[src/rtl/mdu_pkg.sv]
// Shared encodings for the iterative multiply/divide unit: RV-M funct3 ops,
// FSM states and the position of the word-variant bit in the op field.
package mdu_pkg;

   typedef enum logic [2:0] {
      OP_MUL    = 3'b000,
      OP_MULH   = 3'b001,
      OP_MULHSU = 3'b010,
      OP_MULHU  = 3'b011,
      OP_DIV    = 3'b100,
      OP_DIVU   = 3'b101,
      OP_REM    = 3'b110,
      OP_REMU   = 3'b111
   } op_e;

   typedef enum logic [1:0] {
      ST_IDLE = 2'd0,
      ST_BUSY = 2'd1,
      ST_DONE = 2'd2
   } state_e;

   localparam int OP_W = 3;

endpackage

[src/rtl/mdu_div_core.sv]
// Restoring radix-2 divider on unsigned magnitudes: one quotient bit per step_i.
// Dividend must arrive MSB-aligned so narrow operands finish in fewer steps.
module mdu_div_core
   import mdu_pkg::*;
#(
   parameter int XLEN = 64
) (
   input  logic            clk,
   input  logic            rst_n,
   input  logic            load_i,
   input  logic            step_i,
   input  logic [XLEN-1:0] dvd_i,
   input  logic [XLEN-1:0] dvs_i,
   output logic [XLEN-1:0] quo_o,
   output logic [XLEN-1:0] rem_o
);

   logic [XLEN-1:0] quo_q, quo_d;
   logic [XLEN-1:0] rem_q, rem_d;
   logic [XLEN-1:0] dvs_q;
   logic [XLEN:0]   shifted;
   logic [XLEN:0]   diff;

   // The shifted partial remainder can reach 2*divisor, hence the extra bit;
   // the borrow out of diff decides both the quotient bit and the restore.
   always_comb begin
      shifted = {rem_q, quo_q[XLEN-1]};
      diff    = shifted - {1'b0, dvs_q};
      quo_d   = {quo_q[XLEN-2:0], ~diff[XLEN]};
      rem_d   = diff[XLEN] ? shifted[XLEN-1:0] : diff[XLEN-1:0];
   end

   always_ff @(posedge clk or negedge rst_n) begin
      if (!rst_n) begin
         quo_q <= '0;
         rem_q <= '0;
         dvs_q <= '0;
      end else if (load_i) begin
         quo_q <= dvd_i;
         rem_q <= '0;
         dvs_q <= dvs_i;
      end else if (step_i) begin
         quo_q <= quo_d;
         rem_q <= rem_d;
      end
   end

   assign quo_o = quo_q;
   assign rem_o = rem_q;

endmodule

[src/rtl/mdu_iter.sv]
// Iterative RV-M multiply/divide: result N+1 cycles after accept (1 for div-by-0/overflow),
// held in DONE until out_ready; flush aborts. W ops compiled only with MDU_WORD_OPS_EN.
module mdu_iter
   import mdu_pkg::*;
#(
   parameter int XLEN = 64
) (
   input  logic            clk,
   input  logic            rst_n,
   input  logic            in_valid,
   output logic            in_ready,
   input  logic [3:0]      op,
   input  logic [XLEN-1:0] src1,
   input  logic [XLEN-1:0] src2,
   input  logic            flush,
   output logic            out_valid,
   input  logic            out_ready,
   output logic [XLEN-1:0] result
);

   localparam int CW = $clog2(XLEN + 1);

   function automatic logic word_of(input logic [3:0] o);
`ifdef MDU_WORD_OPS_EN
      return o[OP_W] && (XLEN == 64);
`else
      return o[OP_W] & 1'b0;
`endif
   endfunction

   function automatic logic s1_sgn(input logic [2:0] f);
      return op_e'(f) == OP_MULH || op_e'(f) == OP_MULHSU ||
             op_e'(f) == OP_DIV  || op_e'(f) == OP_REM;
   endfunction

   function automatic logic s2_sgn(input logic [2:0] f);
      return op_e'(f) == OP_MULH || op_e'(f) == OP_DIV || op_e'(f) == OP_REM;
   endfunction

   function automatic logic [XLEN-1:0] ext(input logic [XLEN-1:0] v, input logic w,
                                          input logic sg);
      logic [XLEN-1:0] r;
      r = v;
      if (w) begin
         for (int i = 32; i < XLEN; i++) r[i] = sg & v[31];
      end
      return r;
   endfunction

   state_e              state_q;
   logic [CW-1:0]       cnt_q;
   logic                out_valid_q;
   logic [XLEN-1:0]     result_q;
   logic [3:0]          op_q;
   logic [XLEN-1:0]     src1_q, src2_q;
   logic [2*XLEN-1:0]   prod_q, prod_d;
   logic [2*XLEN-1:0]   mcand_q, mcand_d;
   logic [XLEN-1:0]     mplier_q, mplier_d;
   logic [XLEN-1:0]     quo, rem;

   logic                accept, step;

   // Accept-side decode, taken straight from the request inputs
   logic                in_w, in_s1, in_s2, in_n1, in_n2;
   logic [XLEN-1:0]     in_a, in_b, abs_a, abs_b, dvd_ld;

   // Decode of the latched request, used during BUSY
   logic                w_r, s1_r, s2_r, n1_r, n2_r, special;
   logic [2:0]          f_r;
   logic [XLEN-1:0]     a_r, b_r, min_neg;
   logic [CW-1:0]       n_iter;
   logic [2*XLEN-1:0]   prod_s;
   logic [XLEN-1:0]     quo_s, rem_s, fin_raw, fin, spec_raw, spec;

   assign in_ready  = (state_q == ST_IDLE) || (state_q == ST_DONE && out_ready);
   assign accept    = in_valid && in_ready && !flush;
   assign step      = (state_q == ST_BUSY) && (cnt_q != n_iter);
   assign out_valid = out_valid_q;
   assign result    = result_q;

   always_comb begin
      in_w   = word_of(op);
      in_s1  = s1_sgn(op[2:0]);
      in_s2  = s2_sgn(op[2:0]);
      in_a   = ext(src1, in_w, in_s1);
      in_b   = ext(src2, in_w, in_s2);
      in_n1  = in_s1 & in_a[XLEN-1];
      in_n2  = in_s2 & in_b[XLEN-1];
      abs_a  = in_n1 ? -in_a : in_a;
      abs_b  = in_n2 ? -in_b : in_b;
      dvd_ld = in_w ? (abs_a << (XLEN - 32)) : abs_a;
   end

   always_comb begin
      mcand_d  = mcand_q << 1;
      mplier_d = mplier_q >> 1;
      prod_d   = mplier_q[0] ? prod_q + mcand_q : prod_q;
   end

   always_comb begin
      w_r    = word_of(op_q);
      f_r    = op_q[2:0];
      s1_r   = s1_sgn(f_r);
      s2_r   = s2_sgn(f_r);
      a_r    = ext(src1_q, w_r, s1_r);
      b_r    = ext(src2_q, w_r, s2_r);
      n1_r   = s1_r & a_r[XLEN-1];
      n2_r   = s2_r & b_r[XLEN-1];
      n_iter = w_r ? CW'(32) : CW'(XLEN);

      min_neg           = '0;
      min_neg[XLEN-1]   = 1'b1;
      if (w_r) begin
         for (int i = 31; i < XLEN; i++) min_neg[i] = 1'b1;
      end
      special = op_q[2] && ((b_r == '0) || (s2_r && a_r == min_neg && b_r == '1));

      if (b_r == '0) spec_raw = f_r[1] ? a_r : '1;
      else           spec_raw = f_r[1] ? '0  : a_r;
      spec = ext(spec_raw, w_r, 1'b1);

      prod_s = (n1_r ^ n2_r) ? -prod_q : prod_q;
      quo_s  = (n1_r ^ n2_r) ? -quo : quo;
      rem_s  = n1_r ? -rem : rem;
      if (op_q[2])                          fin_raw = f_r[1] ? rem_s : quo_s;
      else if (op_e'(f_r) == OP_MUL || w_r) fin_raw = prod_s[XLEN-1:0];
      else                                  fin_raw = prod_s[2*XLEN-1:XLEN];
      fin = ext(fin_raw, w_r, 1'b1);
   end

   always_ff @(posedge clk or negedge rst_n) begin
      if (!rst_n) begin
         op_q     <= '0;
         src1_q   <= '0;
         src2_q   <= '0;
         prod_q   <= '0;
         mcand_q  <= '0;
         mplier_q <= '0;
      end else if (accept) begin
         op_q     <= op;
         src1_q   <= src1;
         src2_q   <= src2;
         prod_q   <= '0;
         mcand_q  <= {{XLEN{1'b0}}, abs_a};
         mplier_q <= abs_b;
      end else if (step) begin
         prod_q   <= prod_d;
         mcand_q  <= mcand_d;
         mplier_q <= mplier_d;
      end
   end

   mdu_div_core #(.XLEN(XLEN)) u_div (
      .clk    (clk),
      .rst_n  (rst_n),
      .load_i (accept),
      .step_i (step),
      .dvd_i  (dvd_ld),
      .dvs_i  (abs_b),
      .quo_o  (quo),
      .rem_o  (rem)
   );

   // Counter 0 is the decision cycle for the no-iteration divide cases;
   // reaching n_iter means all N steps have been applied.
   always_ff @(posedge clk or negedge rst_n) begin
      if (!rst_n) begin
         state_q     <= ST_IDLE;
         cnt_q       <= '0;
         out_valid_q <= 1'b0;
         result_q    <= '0;
      end else if (flush) begin
         state_q     <= ST_IDLE;
         cnt_q       <= '0;
         out_valid_q <= 1'b0;
      end else begin
         case (state_q)
            ST_IDLE: begin
               if (accept) begin
                  state_q <= ST_BUSY;
                  cnt_q   <= '0;
               end
            end
            ST_BUSY: begin
               if (cnt_q == '0 && special) begin
                  state_q     <= ST_DONE;
                  out_valid_q <= 1'b1;
                  result_q    <= spec;
               end else if (cnt_q == n_iter) begin
                  state_q     <= ST_DONE;
                  out_valid_q <= 1'b1;
                  result_q    <= fin;
               end else begin
                  cnt_q <= cnt_q + CW'(1);
               end
            end
            ST_DONE: begin
               if (out_ready) begin
                  out_valid_q <= 1'b0;
                  cnt_q       <= '0;
                  state_q     <= accept ? ST_BUSY : ST_IDLE;
               end
            end
            default: begin
               state_q     <= ST_IDLE;
               out_valid_q <= 1'b0;
            end
         endcase
      end
   end

endmodule

[config.mk]
export PLATFORM = asap7
export DESIGN_NAME = mdu_iter
export DESIGN_NICKNAME = d
export VERILOG_FILES = /design/src/rtl/mdu_pkg.sv /design/src/rtl/mdu_div_core.sv /design/src/rtl/mdu_iter.sv
export SDC_FILE = /design/constraint.sdc
export NUM_CORES = 2
export LEC_CHECK = 0
export ABC_CLOCK_PERIOD_IN_PS = 1110
export BUFFER_PORTS_ARGS = -buffer_cell BUFx2_ASAP7_75t_R
export CORE_ASPECT_RATIO = 1.2
export CORE_MARGIN = 1.5
export CORE_UTILIZATION = 63
export CORNER = WC
export DETAILED_ROUTE_END_ITERATION = 10
export PLACE_DENSITY = 0.83
export SKIP_LAST_GASP = 1
export SLEW_MARGIN = 30
export SYNTH_ARGS = -nofsm -noshare
export SYNTH_HDL_FRONTEND = slang
export SYNTH_SLANG_ARGS = --single-unit
[constraint.sdc]
# times in ps, capacitances in fF
create_clock -name clk -period 1110 [get_ports clk]
set_input_delay 222 -clock clk [delete_from_list [all_inputs] [get_ports clk]]
set_output_delay 222 -clock clk [all_outputs]
set_load 2 [all_outputs]
== After elaboration in Yosys (flattened, before gate mapping) ==
Index checks and enable logic that the tools add are counted.
Word-level totals
  flip-flop bits (word level): 717
  bits of input ports: 137
  word-level logic and storage cells: 125
Cells by class
  add/subtract/negate cells: 8
  eq/ne operators: 20
  mux-type cells: 43
  bitwise logic cells: 7
  reduce and logical (&&, ||, !) cells: 34
Operator list (number)
  two-way mux 64 bit: 19
  two-way mux 128 bit: 6
  negation 64 bit: 4
  adder 128 bit: 1
  == test 64 bit, second input constant: 2
  negation 128 bit: 1
  subtractor 65 x 64 -> 65 bit: 1
  logical NOT 64 bit: 1
  two-way mux 7 bit: 5
  case mux 7 bit (3 select lines): 1
  == test 3 bit, second input constant: 4
  logical OR 1 bit: 12
  != test 3 bit, second input constant: 4
  two-way mux 2 bit: 5
  AND reduction 3 bit: 3
  logical AND 1 bit: 8
  adder 7 x 1 -> 7 bit, second input constant: 1
  == test 7 bit, second input constant: 1
  logical NOT 7 bit: 1
  != test 7 bit, second input constant: 1
  == test 3 x 1 -> 1 bit, second input constant: 2
  == test 3 x 2 -> 1 bit, second input constant: 2
  case mux 2 bit (3 select lines): 1
  nonzero test 2 bit: 3
  15 further kinds: 23

== Longest topological paths before layout ==
  depth in word-level cells: 11
  depth in mapped cells: 16
  mapped depth without buffers: 14

== By module ==
From an unflattened synthesis, not the netlist that was laid out.
Unflattened totals
  cells, all modules: 7485
  area, all modules: 960.297 um2
Modules (own cells, without submodules)
  mdu_iter: instances 1, cells an instance 5846, area an instance 742.705 um2, seq. area each 199.017 um2
  mdu_div_core: instances 1, cells an instance 1639, area an instance 217.592 um2, seq. area each 72.783 um2

== Least setup slack after synthesis ==
No wires, ideal clock.
  path type: input-to-reg
  from: input src1[3]
  to: register mcand_q[58]
  arrival time: 951.6 ps
  required time: 1074.2 ps
  slack: 122.6 ps
  stages: 12
  path buffers: 0
  path through: OR4x1 -> OR4x1 -> OR4x1 -> OR5x1 -> OR4x1 -> OR4x1 -> OR3x1 -> OR3x1 -> OA21x2 -> XOR2x2 -> AND2x2 -> AO221x1
Between the ends
  word-level cells in the longest chain between the ends: 3
Ends and longest elaborated chain
  start, declared: RTL line mdu_iter.sv:13  | input logic [XLEN-1:0] src1,
  negation 64 bit: RTL line mdu_iter.sv:89  | abs_a = in_n1 ? -in_a : in_a;
  two-way mux 64 bit: RTL line mdu_iter.sv:89
  two-way mux 128 bit: RTL line mdu_iter.sv:139  | end else if (accept) begin
  end signal, assigned: RTL line mdu_iter.sv:144  | mcand_q <= {{XLEN{1'b0}}, abs_a};
  end signal, assigned: RTL line mdu_iter.sv:148  | mcand_q <= mcand_d;
  end, declared: RTL line mdu_iter.sv:57  | logic [2*XLEN-1:0] mcand_q, mcand_d;
Every way passes these cells.
A chain may end at the register's enable or synchronous reset.

==> out/results.ini <==
[synth]
ys_async_sr_fraction_pct = 100
ys_seq_elements = 716
avgSynthCellArea_um2 = 0.129
ys_types = 42
yosys_warnings = 1
ys_seq_area_share_pct = 29.5
postSynthCellCount = 7110
synthFlopType = DFFASRHQNx1
synth_area_um2 = 920

[die]
core_area_mm2 = 0.00145
die_height_um = 44.9
die_w_um = 37.9
ioPinCount = 203
die_area_mm2 = 0.00170
row_count = 154
start_util_pct = 63.5

[global_route]
grt-ovfl-total = 0
grt_pass1_vias = 63700
grt_pass1_wl_mm = 38.0
grt_usage_pct = 17.9
grt_start_max_net_pins = 93

[sta]
fin_ws_ps = 140
hold_viol_final = 0
fin_crit_sh_pct = 87.4
slew_viol_final = 0
fin_skew_ps = 20.5
clock.fmax_mhz = 1030
relSlewSlack_pct = 27.1
period_minus_slack_ps = 970
setup_viol = 0
tns_ps = 0
holdWs_ps = 73.6
tightestPinTransition_ps = 233
grt_setup_unrepaired = no

[finish]
diodes = 0
fin_nets = 7826
area_growth_pct = 5.93
layout_common_cells = 897 x AO21x1, 716 x DFFASRHQNx1, 716 x TIEHIx1
seqCellArea_um2 = 271
instances_no_fill = 8107
drive_gt1_share_pct = 32.7
mostFrequentLayoutCell = AO21x1
multi_input_area_um2 = 590
fillers = 7447

[power]
peakVddDrop_mv = 1.94
p_seq_share_pct = 26.9
p_clk_share_pct = 12.8
leakage_nw = 10600
internal-power_mw = 2.10
power_mw = 3.69
switching_share_pct = 42.8
p_comb_share_pct = 60.3
p_sw_mw = 1.58
power.density_mw_per_mm2 = 3790

[worst_setup_path]
crit_path_start_kind = register
reg2regPathDepth = 17
critical_path_arrival_ps = 1087
reg2reg_slack_ps = 140
critPathKind = register to register
r2r-start = b_r[0]
timing.rr.end = u_div.rem_o[53]
critPathCaptureType = register
required_ps = 1227
worst-path-max-fanout = 25

[cts]
cts_max_level = 2
ctsResizeCount = 0
cts-root-buf = BUFx8
cts.clk_slew.worst_paths_ps = 26
holdBufCountCts = 0
clock_path_buffers = 3
clock_latency_ps = 163
cts_setup_buffers = 0
cts_buffers = 42
cts_sinks = 716
cts_tree = built

[route]
vias = 74100
ant_nets = 0
wl_m3_mm = 12.9
wire_per_inst_um = 3.27
drt-m2-wl_mm = 7.13
wl_m4_mm = 5.38
drt_iter0_markers = 2593
drc = 0
first_pass_iters = 8
viasPerCell = 9.14
routed_wl_mm = 26.5

[placement]
dp.cells = 8008
gp_congestion = 0.684
pre_cts_ws_ps = 38.0
hpwlAfterDp_mm = 21.0
port_buffers = 201

[outcome]
outcome = complete, no violations

[worst_hold_path]
min_path_type = primary input to asynchronous set/reset pin

[job]
cap_violations = 0

==> worst max-delay path by stage <==
| stage | startpoint | end | slack, ps | cells past startpoint |
|---|---|---|---|---|
| after global placement | src1[2] | u_div.quo_o[58] | 40 | 13 |
| after CTS | b_r[0] | u_div.rem_o[53] | 157 | 15 |
| after global routing | b_r[0] | u_div.rem_o[51] | 117 | 17 |
| after detailed placement | src1[2] | u_div.quo_o[62] | 38 | 13 |
| final | b_r[0] | u_div.rem_o[53] | 140 | 17 |
| after floorplan | src1[3] | mcand_q[58] | 123 | 12 |
==> Yosys cell counts, types with 2 or more instances <==
cell type      n  share of area, %
AND2x2       568               5.4
AND3x1       403               3.8
AND4x1       209               2.3
AND5x1        67              0.85
AO211x2        7              0.18
AO21x1       900               8.6
AO221x1      200               3.2
AO22x1        57              0.81
AO31x2         7              0.18
AO32x1        31              0.39
AOI211x1      39              0.74
AOI21x1      178               2.3
AOI221x1      15              0.33
AOI22x1        9              0.14
BUFx2        487               3.9
BUFx3          3             0.029
BUFx4          4             0.044
BUFx5          6             0.076
DFFASRHQNx1  716                29
FAx1           2             0.044
INVx1        498               2.4
MAJx2        153               2.2
NAND2x1      296               2.8
NAND3x1       15              0.26
NOR2x1       213               2.0
NOR3x1         9              0.16
OA211x2      156               2.0
OA21x2       283               3.1
OA221x2        3             0.076
OA222x2        5             0.095
OA22x2        28              0.44
OA31x2        10              0.24
OAI21x1      302               3.8
OAI22x1       20              0.32
OR2x2        186               1.8
OR3x1        209               2.0
OR4x1         79              0.88
OR5x1         18              0.23
XNOR2x2      478               8.3
XOR2x2       239               4.2
==> sequential cells by signal, indices dropped and copies added, names as in the netlist <==
name	count
prod_q	128
op_q	3
u_div.rem_o	64
mplier_q	64
u_div.quo_o	64
state_q	2
result	64
out_valid	1
mcand_q	128
u_div.dvs_q	63
a_r	64
b_r	64
cnt_q	7
==> cell type report <==
cell class,instances,share of cell area [%]
tie cells,716,3.21
multi-input cells,5395,60.5
inverters,498,2.24
repair buffers,318,3.09
clock buffers,58,1.57
flip-flops and latches,716,27.8
well taps,386,1.15
clock inverters,20,0.349
==> metrics by stage <==
stage          cell area (um2)  utilization [%]
2_1_floorplan              952                -
3_3_place_gp               950             65.6
3_5_place_dp               950             65.6
4_1_cts                    969             66.9
5_1_grt                    975             67.3
6_report                   975             67.3
==> cells by family (layout without fill, tap and decap cells) <==
group	Yosys count	count (layout)	share of synthesized area (%)
compound gates	2251	2251	26.9
xor+xnor	717	717	12.5
fa+ha+maj	155	155	2.23
buf+inv	998	894	6.37
flops	716	716	29.5
other cells	1	716	0.00475
simple gates	2272	2272	22.5
==> power groups by stage <==
stage | Sequential (mW) | Clock, mW | Combinational (mW)
finish | 0.994 | 0.472 | 2.23
global route | 1.00 | 0.487 | 2.29
CTS | 0.985 | 0.469 | 2.17
detailed placement | 0.995 | 0 | 2.17
global placement | 0.991 | 0 | 2.14
floorplan | 0.859 | 0 | 1.99
==> worst max-delay path, stage by stage (launching register included) <==
cell and delay (ps):
DFFASRHQNx1 123, INVx1 39, AND2x2 41, FAx1 36
MAJx2 55, OA211x2 59, NOR3x1 28, NOR2x1 35
AO21x1 58, AO221x1 69, AOI21x1 30, AO21x2 41
BUFx3 42, BUFx12f 40, BUFx10 46, AND2x2 71
AO32x1 58, AO21x1 26
==> routing by layer <==
layer | share of wire, % | vias up | global-route usage [%]
M5 | 3.8 | 72 | 4.11
M6 | 0.31 | 2 | 0.177
M3 | 49 | 7589 | 36.8
M7 | 0.045 | - | 0.0716
M2 | 27 | 40200 | 37.8
M4 | 20 | 763 | 8.80
M1 | - | 25500 | -
Power figures use the tool's default switching activity.
